<file path="config.mk">
export PLATFORM = ihp-sg13g2
export DESIGN_NAME = rf_alu_sequencer
export DESIGN_NICKNAME = d
export VERILOG_FILES = /design/src/rtl/rf_alu_sequencer.sv
export SDC_FILE = /design/constraint.sdc
export NUM_CORES = 1
export LEC_CHECK = 0
export ABC_AREA = 0
export BUFFER_PORTS_ARGS = -buffer_cell sg13g2_buf_2
export CORE_MARGIN = 20
export CORE_UTILIZATION = 45
export DETAILED_ROUTE_END_ITERATION = 8
export GPL_TIMING_DRIVEN = 0
export PLACE_DENSITY = 0.84
export SYNTH_ARGS = -nofsm -noshare
export SYNTH_HDL_FRONTEND = slang
export SYNTH_SLANG_ARGS = --single-unit
</file>
<file path="constraint.sdc">
create_clock -name clock -period 1.3 [get_ports clock]
set_input_delay 0.065 -clock clock [delete_from_list [all_inputs] [get_ports clock]]
set_output_delay 0.065 -clock clock [all_outputs]
set_load 0.005 [all_outputs]
</file>
<file path="src/rtl/rf_alu_sequencer.sv">
// Hardwired fetch/execute control sequencer for register-format ALU instructions.
// Moore FSM: every strobe is a decode of the registered state plus the IR fields.
module rf_alu_sequencer (
  input  logic        clock,
  input  logic        clear,
  input  logic [31:0] ir,
  input  logic        mem_rdy,
  input  logic        stop,
  output logic        PCout,
  output logic        PCin,
  output logic        IncPC,
  output logic        MARin,
  output logic        MDRin,
  output logic        MDRout,
  output logic        IRin,
  output logic        Yin,
  output logic        Zlowin,
  output logic        Zhighin,
  output logic        ZLOout,
  output logic        ZHIout,
  output logic        LOin,
  output logic        HIin,
  output logic        read,
  output logic [15:0] Rin,
  output logic [15:0] Rout,
  output logic [4:0]  operation,
  output logic        run,
  output logic        instr_done,
  output logic        illegal
);

  typedef enum logic [3:0] {
    S_IDLE = 4'd0,
    S_T0   = 4'd1,
    S_T1   = 4'd2,
    S_T2   = 4'd3,
    S_T3   = 4'd4,
    S_T4   = 4'd5,
    S_T5   = 4'd6,
    S_T6   = 4'd7,
    S_HALT = 4'd8
  } state_t;

  typedef enum logic [1:0] {
    C_3REG    = 2'd0,
    C_MULDIV  = 2'd1,
    C_UNARY   = 2'd2,
    C_ILLEGAL = 2'd3
  } class_t;

  function automatic class_t op_class(input logic [4:0] op);
    class_t c;
    if ((op >= 5'd3) && (op <= 5'd11)) begin
      c = C_3REG;
    end else if ((op == 5'd15) || (op == 5'd16)) begin
      c = C_MULDIV;
    end else if ((op == 5'd17) || (op == 5'd18)) begin
      c = C_UNARY;
    end else begin
      c = C_ILLEGAL;
    end
    return c;
  endfunction

  function automatic logic [15:0] onehot16(input logic [3:0] idx);
    return 16'h0001 << idx;
  endfunction

  state_t     state_r;
  state_t     state_s;
  logic       illegal_r;
  logic       illegal_s;
  class_t     cls_s;
  logic [4:0] op_s;
  logic [3:0] ra_s;
  logic [3:0] rb_s;
  logic [3:0] rc_s;
  logic       unused_ir_s;

  assign op_s        = ir[31:27];
  assign ra_s        = ir[26:23];
  assign rb_s        = ir[22:19];
  assign rc_s        = ir[18:15];
  assign unused_ir_s = ^ir[14:0];
  assign cls_s       = op_class(op_s);
  assign illegal     = illegal_r;

  // State and sticky illegal flag; clear drops both asynchronously.
  always_ff @(posedge clock or negedge clear) begin
    if (!clear) begin
      state_r   <= S_IDLE;
      illegal_r <= 1'b0;
    end else begin
      state_r   <= state_s;
      illegal_r <= illegal_s;
    end
  end

  // Next-state: T1 waits on mem_rdy, stop is honoured only at instruction boundaries.
  always_comb begin
    state_s   = state_r;
    illegal_s = illegal_r;
    case (state_r)
      S_IDLE: begin
        if (stop) state_s = S_HALT;
        else      state_s = S_T0;
      end
      S_T0: state_s = S_T1;
      S_T1: begin
        if (mem_rdy) state_s = S_T2;
        else         state_s = S_T1;
      end
      S_T2: state_s = S_T3;
      S_T3: begin
        if (cls_s == C_ILLEGAL) begin
          state_s   = S_HALT;
          illegal_s = 1'b1;
        end else begin
          state_s = S_T4;
        end
      end
      S_T4: state_s = S_T5;
      S_T5: begin
        if (cls_s == C_MULDIV) state_s = S_T6;
        else if (stop)         state_s = S_HALT;
        else                   state_s = S_T0;
      end
      S_T6: begin
        if (stop) state_s = S_HALT;
        else      state_s = S_T0;
      end
      S_HALT: begin
        if (illegal_r)  state_s = S_HALT;
        else if (stop)  state_s = S_HALT;
        else            state_s = S_T0;
      end
      default: state_s = S_IDLE;
    endcase
  end

  // Strobe decode; anything not named for a state stays low.
  always_comb begin
    PCout      = 1'b0;
    PCin       = 1'b0;
    IncPC      = 1'b0;
    MARin      = 1'b0;
    MDRin      = 1'b0;
    MDRout     = 1'b0;
    IRin       = 1'b0;
    Yin        = 1'b0;
    Zlowin     = 1'b0;
    Zhighin    = 1'b0;
    ZLOout     = 1'b0;
    ZHIout     = 1'b0;
    LOin       = 1'b0;
    HIin       = 1'b0;
    read       = 1'b0;
    Rin        = 16'h0000;
    Rout       = 16'h0000;
    operation  = 5'd0;
    run        = 1'b0;
    instr_done = 1'b0;
    case (state_r)
      S_T0: begin
        run    = 1'b1;
        PCout  = 1'b1;
        MARin  = 1'b1;
        IncPC  = 1'b1;
        Zlowin = 1'b1;
      end
      S_T1: begin
        run    = 1'b1;
        ZLOout = 1'b1;
        PCin   = 1'b1;
        read   = 1'b1;
        MDRin  = 1'b1;
      end
      S_T2: begin
        run    = 1'b1;
        MDRout = 1'b1;
        IRin   = 1'b1;
      end
      S_T3: begin
        run = 1'b1;
        case (cls_s)
          C_3REG, C_UNARY: begin
            Rout = onehot16(rb_s);
            Yin  = 1'b1;
          end
          C_MULDIV: begin
            Rout = onehot16(ra_s);
            Yin  = 1'b1;
          end
          default: Yin = 1'b0;
        endcase
      end
      S_T4: begin
        run       = 1'b1;
        operation = op_s;
        Zlowin    = 1'b1;
        case (cls_s)
          C_3REG:  Rout = onehot16(rc_s);
          C_UNARY: Rout = onehot16(rb_s);
          C_MULDIV: begin
            Rout    = onehot16(rb_s);
            Zhighin = 1'b1;
          end
          default: Rout = 16'h0000;
        endcase
      end
      S_T5: begin
        run    = 1'b1;
        ZLOout = 1'b1;
        if (cls_s == C_MULDIV) begin
          LOin = 1'b1;
        end else begin
          Rin        = onehot16(ra_s);
          instr_done = 1'b1;
        end
      end
      S_T6: begin
        run        = 1'b1;
        ZHIout     = 1'b1;
        HIin       = 1'b1;
        instr_done = 1'b1;
      end
      default: run = 1'b0;
    endcase
  end

endmodule

</file>
Word-level counts from Yosys, hierarchy flattened --
Index checks and enable logic that the tools add are counted.
Operators by class: multiplexer cells 29, equal/unequal tests 15, magnitude comparators 2, shift-type cells 3, reduce and logical (&&, ||, !) cells 13
Operators with widths (count):
- case mux 16 bit (2 select lines) | 3
- left shift 1 x 4 -> 16 bit, first input constant | 3
- two-way mux 16 bit | 2
- case mux 4 bit (8 select lines) | 1
- == test 4 x 3 -> 1 bit, second input constant | 4
- two-way mux 4 bit | 4
- == test 5 bit, second input constant | 3
- two-way mux 1 bit | 15
- OR reduction 2 bit | 5
- == test 4 x 2 -> 1 bit, second input constant | 2
- OR reduction 7 bit | 1
- == test 5 x 4 -> 1 bit, second input constant | 1
- greater-or-equal comparator 5 x 2 -> 1 bit, second input constant | 1
- less-or-equal comparator 5 x 4 -> 1 bit, second input constant | 1
- two-way mux 5 bit | 1
- == test 2 bit, second input constant | 2
- == test 4 x 1 -> 1 bit, second input constant | 1
- == test 4 bit, second input constant | 1
- zero test 4 bit | 1
- two-way mux 2 bit | 2
- OR reduction 3 bit | 1
- == test 2 x 1 -> 1 bit, second input constant | 1
- zero test 2 bit | 1
- logical OR 1 bit | 2
- other kinds (3) | 3
Storage, ports and cells: input bits 36, logic and storage cells 64, flip-flop bits (word level) 5, output and inout port bits 55

Longest topological paths before layout --
Gate-level depths: netlist (run 1).
depth in word-level cells 9, depth in mapped cells 7, depth with buffers taken out 5

Worst setup path before layout (run 1) --
OpenSTA, ideal clock, no wires.
path type flip-flop to output port, from reg state_r[0], to out Rout[12], buffers on the path 0, arrival 0.871 ns, stages on the path, launching flop included 6, path slack 0.364 ns, path through dfrbpq_1 nor2b_1 nand2_2 nor3_1 a22oi_1 o21ai_1
On the way: cells in the longest elaborated chain, start to end 2, elaborated cells between the ends (all ways) 3, classes of those cells 2 x eq/ne; 1 x mux
RTL lines:
- start, declared | line 69 | state_t state_r;
- start signal, assigned | line 94 | state_r <= state_s;
- == test 4 x 3 -> 1 bit | line 163 | case (state_r)
- case mux 16 bit (2 select lines) (*) | line 163
- end, declared | line 25 | output logic [15:0] Rout,
Mark *: on every way between the ends. The rest lies on a longest branch, timed or not.

Worst setup path after layout (run 1) --
from reg state_r[2], to out Rout[8]
Same word-level chain as after synthesis.

==> results of run 1 <==
==> cell usage in the layout, fill, tap and decap left out, types with 5 or more instances in the layout <==
| cell type | netlist | final |
|---|---|---|
| buf_2 | 1 | 78 |
| buf_1 | 8 | 33 |
| o21ai_1 | 23 | 23 |
| nor3_1 | 40 | 22 |
| nor3_2 | 0 | 18 |
| a22oi_1 | 18 | 18 |
| nand2_1 | 13 | 13 |
| nor2_1 | 13 | 11 |
| and2_1 | 11 | 11 |
| nand2b_1 | 12 | 11 |
| inv_1 | 7 | 8 |
| nor2b_1 | 9 | 7 |
| nand3_1 | 6 | 6 |
| or2_1 | 5 | 5 |
| buf_4 | 4 | 5 |
| buf_8 | 2 | 5 |
==> timing repair <==
action / CTS / global route
endpoints found under the setup margin: 36 / 33
setup buffers: 22 / 3
hold buffers: 0 / 0
resized for setup: 38 / 8
pin swaps: 16 / 16
==> report_power, final <==
| part | internal [W] | switching (W) |
|---|---|---|
| Sequential | 0.000293 | 0.0000382 |
| Clock | 0.0000476 | 0.0000408 |
| Combinational | 0.000318 | 0.000317 |
| Total | 0.000658 | 0.000396 |
==> cells by family (layout without fill, tap and decap cells) <==
| family | Yosys count | in the layout |
|---|---|---|
| AOI/OAI and AO/OA | 50 | 50 |
| buffers and inverters | 23 | 130 |
| DFF | 5 | 5 |
| and+or+nand+nor | 121 | 121 |
==> worst max-delay path: stages, from the launching register on <==
cell,delay [ns]
dfrbpq_2,0.20
nor2b_2,0.14
buf_8,0.10
nand3_1,0.15
nor3_2,0.10
a22oi_1,0.16
o21ai_1,0.14
buf_2,0.11
==> final timing paths <==
check	start	end	cells after the start
max in group asynchronous	clear	illegal$_DFFE_PN0P_	1
hold reg to reg	illegal$_DFFE_PN0P_	illegal$_DFFE_PN0P_	1
setup / recovery	state_r[2]$_DFF_PN0_	Rout[8]	7
min in group clock	stop	state_r[3]$_DFF_PN0_	4
setup reg to reg	state_r[1]$_DFF_PN0_	state_r[3]$_DFF_PN0_	12
hold / removal	clear	state_r[0]$_DFF_PN0_	1
==> stage by stage <==
| step | util [%] | instance area, µm² | hold WS, ns |
|---|---|---|---|
| global placement | 63.13 | 2765 | 0.2820 |
| floorplan | - | 2103 | 0.1620 |
| global route | 74.11 | 3246 | 0.1246 |
| finish | 74.11 | 3246 | 0.1372 |
| detailed placement | 64.62 | 2830 | 0.2822 |
| CTS | 73.07 | 3201 | 0.1315 |
==> per-layer routing <==
metal   up-vias  share of wire (%)
Metal4        0                4.3
Metal3       75                 43
Metal2      868                 53
Metal5        -                  0
Metal1      923                  -
==> sequential cells by signal (all words and copies together) (netlist names) <==
| register | cells |
|---|---|
| illegal | 1 |
| state_r | 4 |
==> cell type report <==
type	instances	area (µm²)
Sequential cell	5	250.4
Fill cell	230	1134
Clock inverter	1	5.443
Inverter	7	38.10
Clock buffer	3	27.22
Multi-Input combinational cell	171	1769
Timing Repair Buffer	106	981.6
Buffer	13	174.2
==> summary.md, run 1 <==
| Metric | Value |
|---|---|
| Run status | `finished with violations` |
| Failing checks | `negative setup slack` |
| Syn_nets | `235` |
| CTS sink cnt | `5` |
| H-tree Lvls | `1` |
| Startpoint types | `flip-flop` |
| Simple-Gate Fraction of Synth Area | `52.30%` |
| Synth-to-Final Area Change | `54.36%` |
| # IOs | `91` |
| Xor and xnor area share after synthesis | `0%` |
| Top cells by count, synth | `40 x nor3_1, 23 x o21ai_1, 18 x a22oi_1, 13 x nand2_1, 13 x nor2_1` |
| Crit path time final | `1.315 ns` |
| GRT busiest layer | `Metal2` |
| RSZ-0062 raised after global routing | `yes` |
| Post-Layout Cell Count | `306` |
| Initial DRC count | `175` |
| Die area | `11740 µm²` |
| Peak VDD IR | `1.754 mV` |
| Final Max Slew Viols | `0` |
| HP Class | `in2async` |
| R2r setup slk | `0.01 ns` |
| Final wirelength | `7.417 mm` |
| GR Util Metal2 | `21.89%` |
| YS warnings | `1` |
| Die width | `108.4 µm` |
| Compound-cell area share of the yosys netlist | `23.88%` |
| Layout cell share with drive strength beyond 1 | `40.85%` |
| Die height | `108.4 µm` |
| RePlAce Congestion | `0.5758` |
| Tightest Pin Transition | `0.3760 ns` |
| Number of I/O port buffers | `73` |
| Worst EP arrival | `1.25 ns` |
| Max Cap Viol | `0` |
| Place WS | `-0.2368 ns` |
| Largest family of logic cells by synthesized area | `simple AND/OR/NAND/NOR gates` |
| Nets | `343` |
| LEAKAGE | `92.17 nW` |
| Metal3 WL | `3.182 mm` |
| CORE AREA | `4380 µm²` |
| Clk slew on worst S/H paths | `0.04 ns` |
| Initial antenna violation count | `0` |
| Dominant cell type by area after synthesis | `nor3_1` |
| # Taps | `0` |
| Mux cell area share after synthesis | `0%` |
| First-pass GRT wire length | `11.43 mm` |
| Synth cell types | `26` |
| Post-Place Cells | `281` |
| #FFs+latches synth | `5` |
| Grt Metal3 use | `12.60%` |
| Clk root buf | `buf_2` |
| Critical Path Fanout Max | `5` |
| Vias in the first global route | `1808` |
| Top-count cell post-synth | `nor3_1` |
| Wire length on Metal2 | `3.918 mm` |
| Power per cell area | `324.7 nW/µm²` |
| Synth area leaders | `nor3_1 17%, dfrbpq_1 12%, o21ai_1 9.9%` |
| Metal4 usage | `0%` |
| Slew HR | `85.00%` |
| Sequential-to-total area share from yosys stat | `11.65%` |
| Crit end category | `output pin` |
| Routed WL per cell | `24.24 µm` |
| Inserted Diodes | `0` |
| Max frequency | `760.3 MHz` |
| Core Rows | `17` |
| Setup Skew | `0.003992 ns` |
| Metal4 routed WL | `316 µm` |
| Worst setup margin | `-0.01531 ns` |
| Overall Power | `0.001054 W` |
| Final hold violations | `0` |
| Worst Path Required | `1.24 ns` |
| Critical setup path kind | `reg2out` |
| DR DRC count | `0` |
| Syn avg cell area | `10.57 µm²` |
| Post-Syn Instances | `199` |
| Fin Setup TNS | `-0.08136 ns` |
| Max-fanout violation count | `0` |
| Post-synth top area share | `17.26%` |
| Period utilisation layout | `101.2%` |
| CTS tree | `done` |
| Via density | `6.098` |
| Initial Utilization | `48.01%` |
| Max clock buf depth | `2` |
| Clock Latency Late Sink | `0.14 ns` |
| CTS buffer count | `3` |
| Post-Syn Area | `2103 µm²` |
| Top_reg_cell synth | `dfrbpq_1` |
| Pre-antenna DRT Iters | `4` |
| Antenna-violating nets left | `0` |
| Endpoints failing setup | `11` |
| Via total after detailed routing | `1866` |
| Largest net degree at the start of global routing | `9` |
| DPL Wire Length | `5.531 mm` |
| Global Route Usage Sum | `8.317%` |
| GRT overflow | `0` |
Power figures use the tool's default switching activity.
==> run 2, diff against run 1 <==
- BUFFER_PORTS_ARGS: -buffer_cell sg13g2_buf_2 -> unset
- CORE_UTILIZATION: 45 -> 50
- DONT_BUFFER_PORTS: unset -> 1
- PLACE_DENSITY: 0.84 -> 0.66
- RECOVER_POWER: unset -> 50
==> summary.md, run 2 (synthesis results as in run 1) <==
| Metric | Value |
|---|---|
| RR Startpoint | `state_r[1]$_DFF_PN0_` |
| Endpoints failing setup | `0` |
| Top reg by flops | `state_r` |
| GRT overflow | `0` |
| Final hold violations | `2` |
| Failing checks | `negative hold slack` |
| Initial antenna violation count | `0` |
| Run status | `finished with violations` |
| DPL Wire Length | `5.395 mm` |
| R2r setup slk | `0.19 ns` |
| Startpoint types | `flip-flop` |
| HP Class | `in2async` |
| Max Cap Viol | `0` |
| Commonest non-fill, non-tap cell in the layout | `buf_1` |
| Crit path time final | `1.259 ns` |
| Max reg flops | `4` |
| DR DRC count | `0` |
| Max frequency | `794.4 MHz` |
| FF-to-FF End | `state_r[1]$_DFF_PN0_` |
| Worst EP arrival | `1.19 ns` |
| Nets | `267` |
| CTS sink cnt | `5` |
| Final wirelength | `6.931 mm` |
| Power per cell area | `393.4 nW/µm²` |
| Inserted Diodes | `0` |
| Die height | `104.9 µm` |
| Clk root buf | `buf_2` |
| Die area | `10990 µm²` |
| Final Max Slew Viols | `0` |
| RSZ-0062 raised after global routing | `yes` |
| CORE AREA | `3890 µm²` |
| # IOs | `91` |
| CTS tree | `done` |
| Largest net degree at the start of global routing | `9` |
| Synth-to-Final Area Change | `27.52%` |
| CTS buffer count | `3` |
| Clock Latency Late Sink | `0.16 ns` |
| Crit end category | `output pin` |
| Overall Power | `0.001055 W` |
| Period utilisation layout | `96.84%` |
| Antenna-violating nets left | `0` |
| Most frequent cells in the layout | `26 x buf_1, 25 x nor3_1, 23 x o21ai_1, 18 x a22oi_1, 15 x nor3_2` |
| # Taps | `0` |
| First-pass GRT wire length | `10.06 mm` |
| Setup Skew | `0.009601 ns` |
| Core Rows | `16` |
| Layout cell share with drive strength beyond 1 | `23.04%` |
| Worst Path Required | `1.24 ns` |
| Routed WL per cell | `30.13 µm` |
| Tightest Pin Transition | `0.3611 ns` |
| Slowest Stage Delay on Critical Path | `0.21 ns` |
| Pre-antenna DRT Iters | `4` |
| Vias in the first global route | `1492` |
| Top cell by count, worst path | `buf_16` |
| Via density | `7.035` |
| Clk slew on worst S/H paths | `0.05 ns` |
| Hold WS | `-0.0009513 ns` |
| Crit-path cells | `buf_16 > nand2b_1 > nor3_2 > nand3_1 > buf_4 > buf_16 > buf_16 > buf_16 > nor3_2` |
| Via total after detailed routing | `1618` |
| RePlAce Congestion | `0.5984` |
| Slew HR | `85.60%` |
| Max clock buf depth | `2` |
| Initial Utilization | `54.06%` |
| Final core utilization | `68.94%` |
| Reg2Reg Depth | `11` |
| Critical Path Fanout Max | `8` |
| Initial DRC count | `84` |
| LEAKAGE | `94.45 nW` |
| Number of I/O port buffers | `0` |
| Slowest cell on the critical path | `dfrbpq_2` |
| Die width | `104.9 µm` |
| Max-fanout violation count | `0` |
| Critical setup path kind | `reg2out` |
| Global Route Usage Sum | `8.305%` |
| Peak VDD IR | `3.181 mV` |
| H-tree Lvls | `1` |
| Fin Setup TNS | `0 ns` |
run 2: cell count changes in the layout (fill, tap and decap cells not counted), sizes merged:
cell	before	now
buf	122	46
run 2: worst max-delay path by stage:
stage / startpoint / to / slack [ns] / cells after the start
floorplan: state_r[0]$_DFF_PN0_ / Rout[12] / 0.36 / 5
global placement: state_r[0]$_DFF_PN0_ / Rout[0] / 0.15 / 5
detailed placement: ir[31] / instr_done / -0.19 / 10
CTS: ir[31] / Rout[9] / 0.003 / 9
global route: state_r[1]$_DFF_PN0_ / Rin[3] / -0.06 / 9
finish: state_r[1]$_DFF_PN0_ / Rin[3] / 0.04 / 9
run 2: power by group:
part           internal [W]  switching, W  total (W)
combinational      0.000327      0.000285   0.000612
clock             0.0000477     0.0000481  0.0000959
sequential         0.000295     0.0000514   0.000347
run 2: what timing repair did:
| item | in CTS | in global routing |
|---|---|---|
| hold buffers | 0 | 0 |
| endpoints found under the setup margin | 37 | 31 |
| setup buffers | 13 | 8 |
| endpoints found under the hold margin | 0 | 0 |
| resized for setup | 36 | 15 |
| pin swaps | 12 | 18 |
run 2: stage by stage:
| step | setup slack (ns) | hold slack, ns | instance area (µm²) | std cells |
|---|---|---|---|---|
| 2_1_floorplan | 0.3640 | 0.1620 | 2103 | 199 |
| 3_3_place_gp | 0.1469 | 0.1648 | 2103 | 199 |
| 3_5_place_dp | -0.1906 | 0.1647 | 2168 | 208 |
| 4_1_cts | 0.003438 | 0.009592 | 2517 | 225 |
| 5_1_grt | -0.05609 | -0.01557 | 2682 | 230 |
| 6_report | 0.04112 | -0.0009513 | 2682 | 230 |
run 2: routing by layer:
layer	track usage, %	up-vias	wire length, µm
Metal4	0	0	323
Metal3	12.97	68	3102
Metal1	-	772	-
Metal5	0	-	0
Metal2	21.37	778	3505
run 2: area by class of cell:
cell class | instances | area [µm²]
repair buffers | 29 | 404.6
fillers | 198 | 1208
clock inverters | 1 | 5.443
clock buffers | 3 | 27.22
inverters | 7 | 38.10
plain buffers | 14 | 212.3
flip-flops and latches | 5 | 252.2
multi-input cells | 171 | 1742
run 2: worst max-delay path, delay by kind of cell, from the launching register on:
kind	cells	cell delay (ns)
buffers and inverters	5	0.41
and+or+nand+nor	4	0.41
DFF	1	0.21
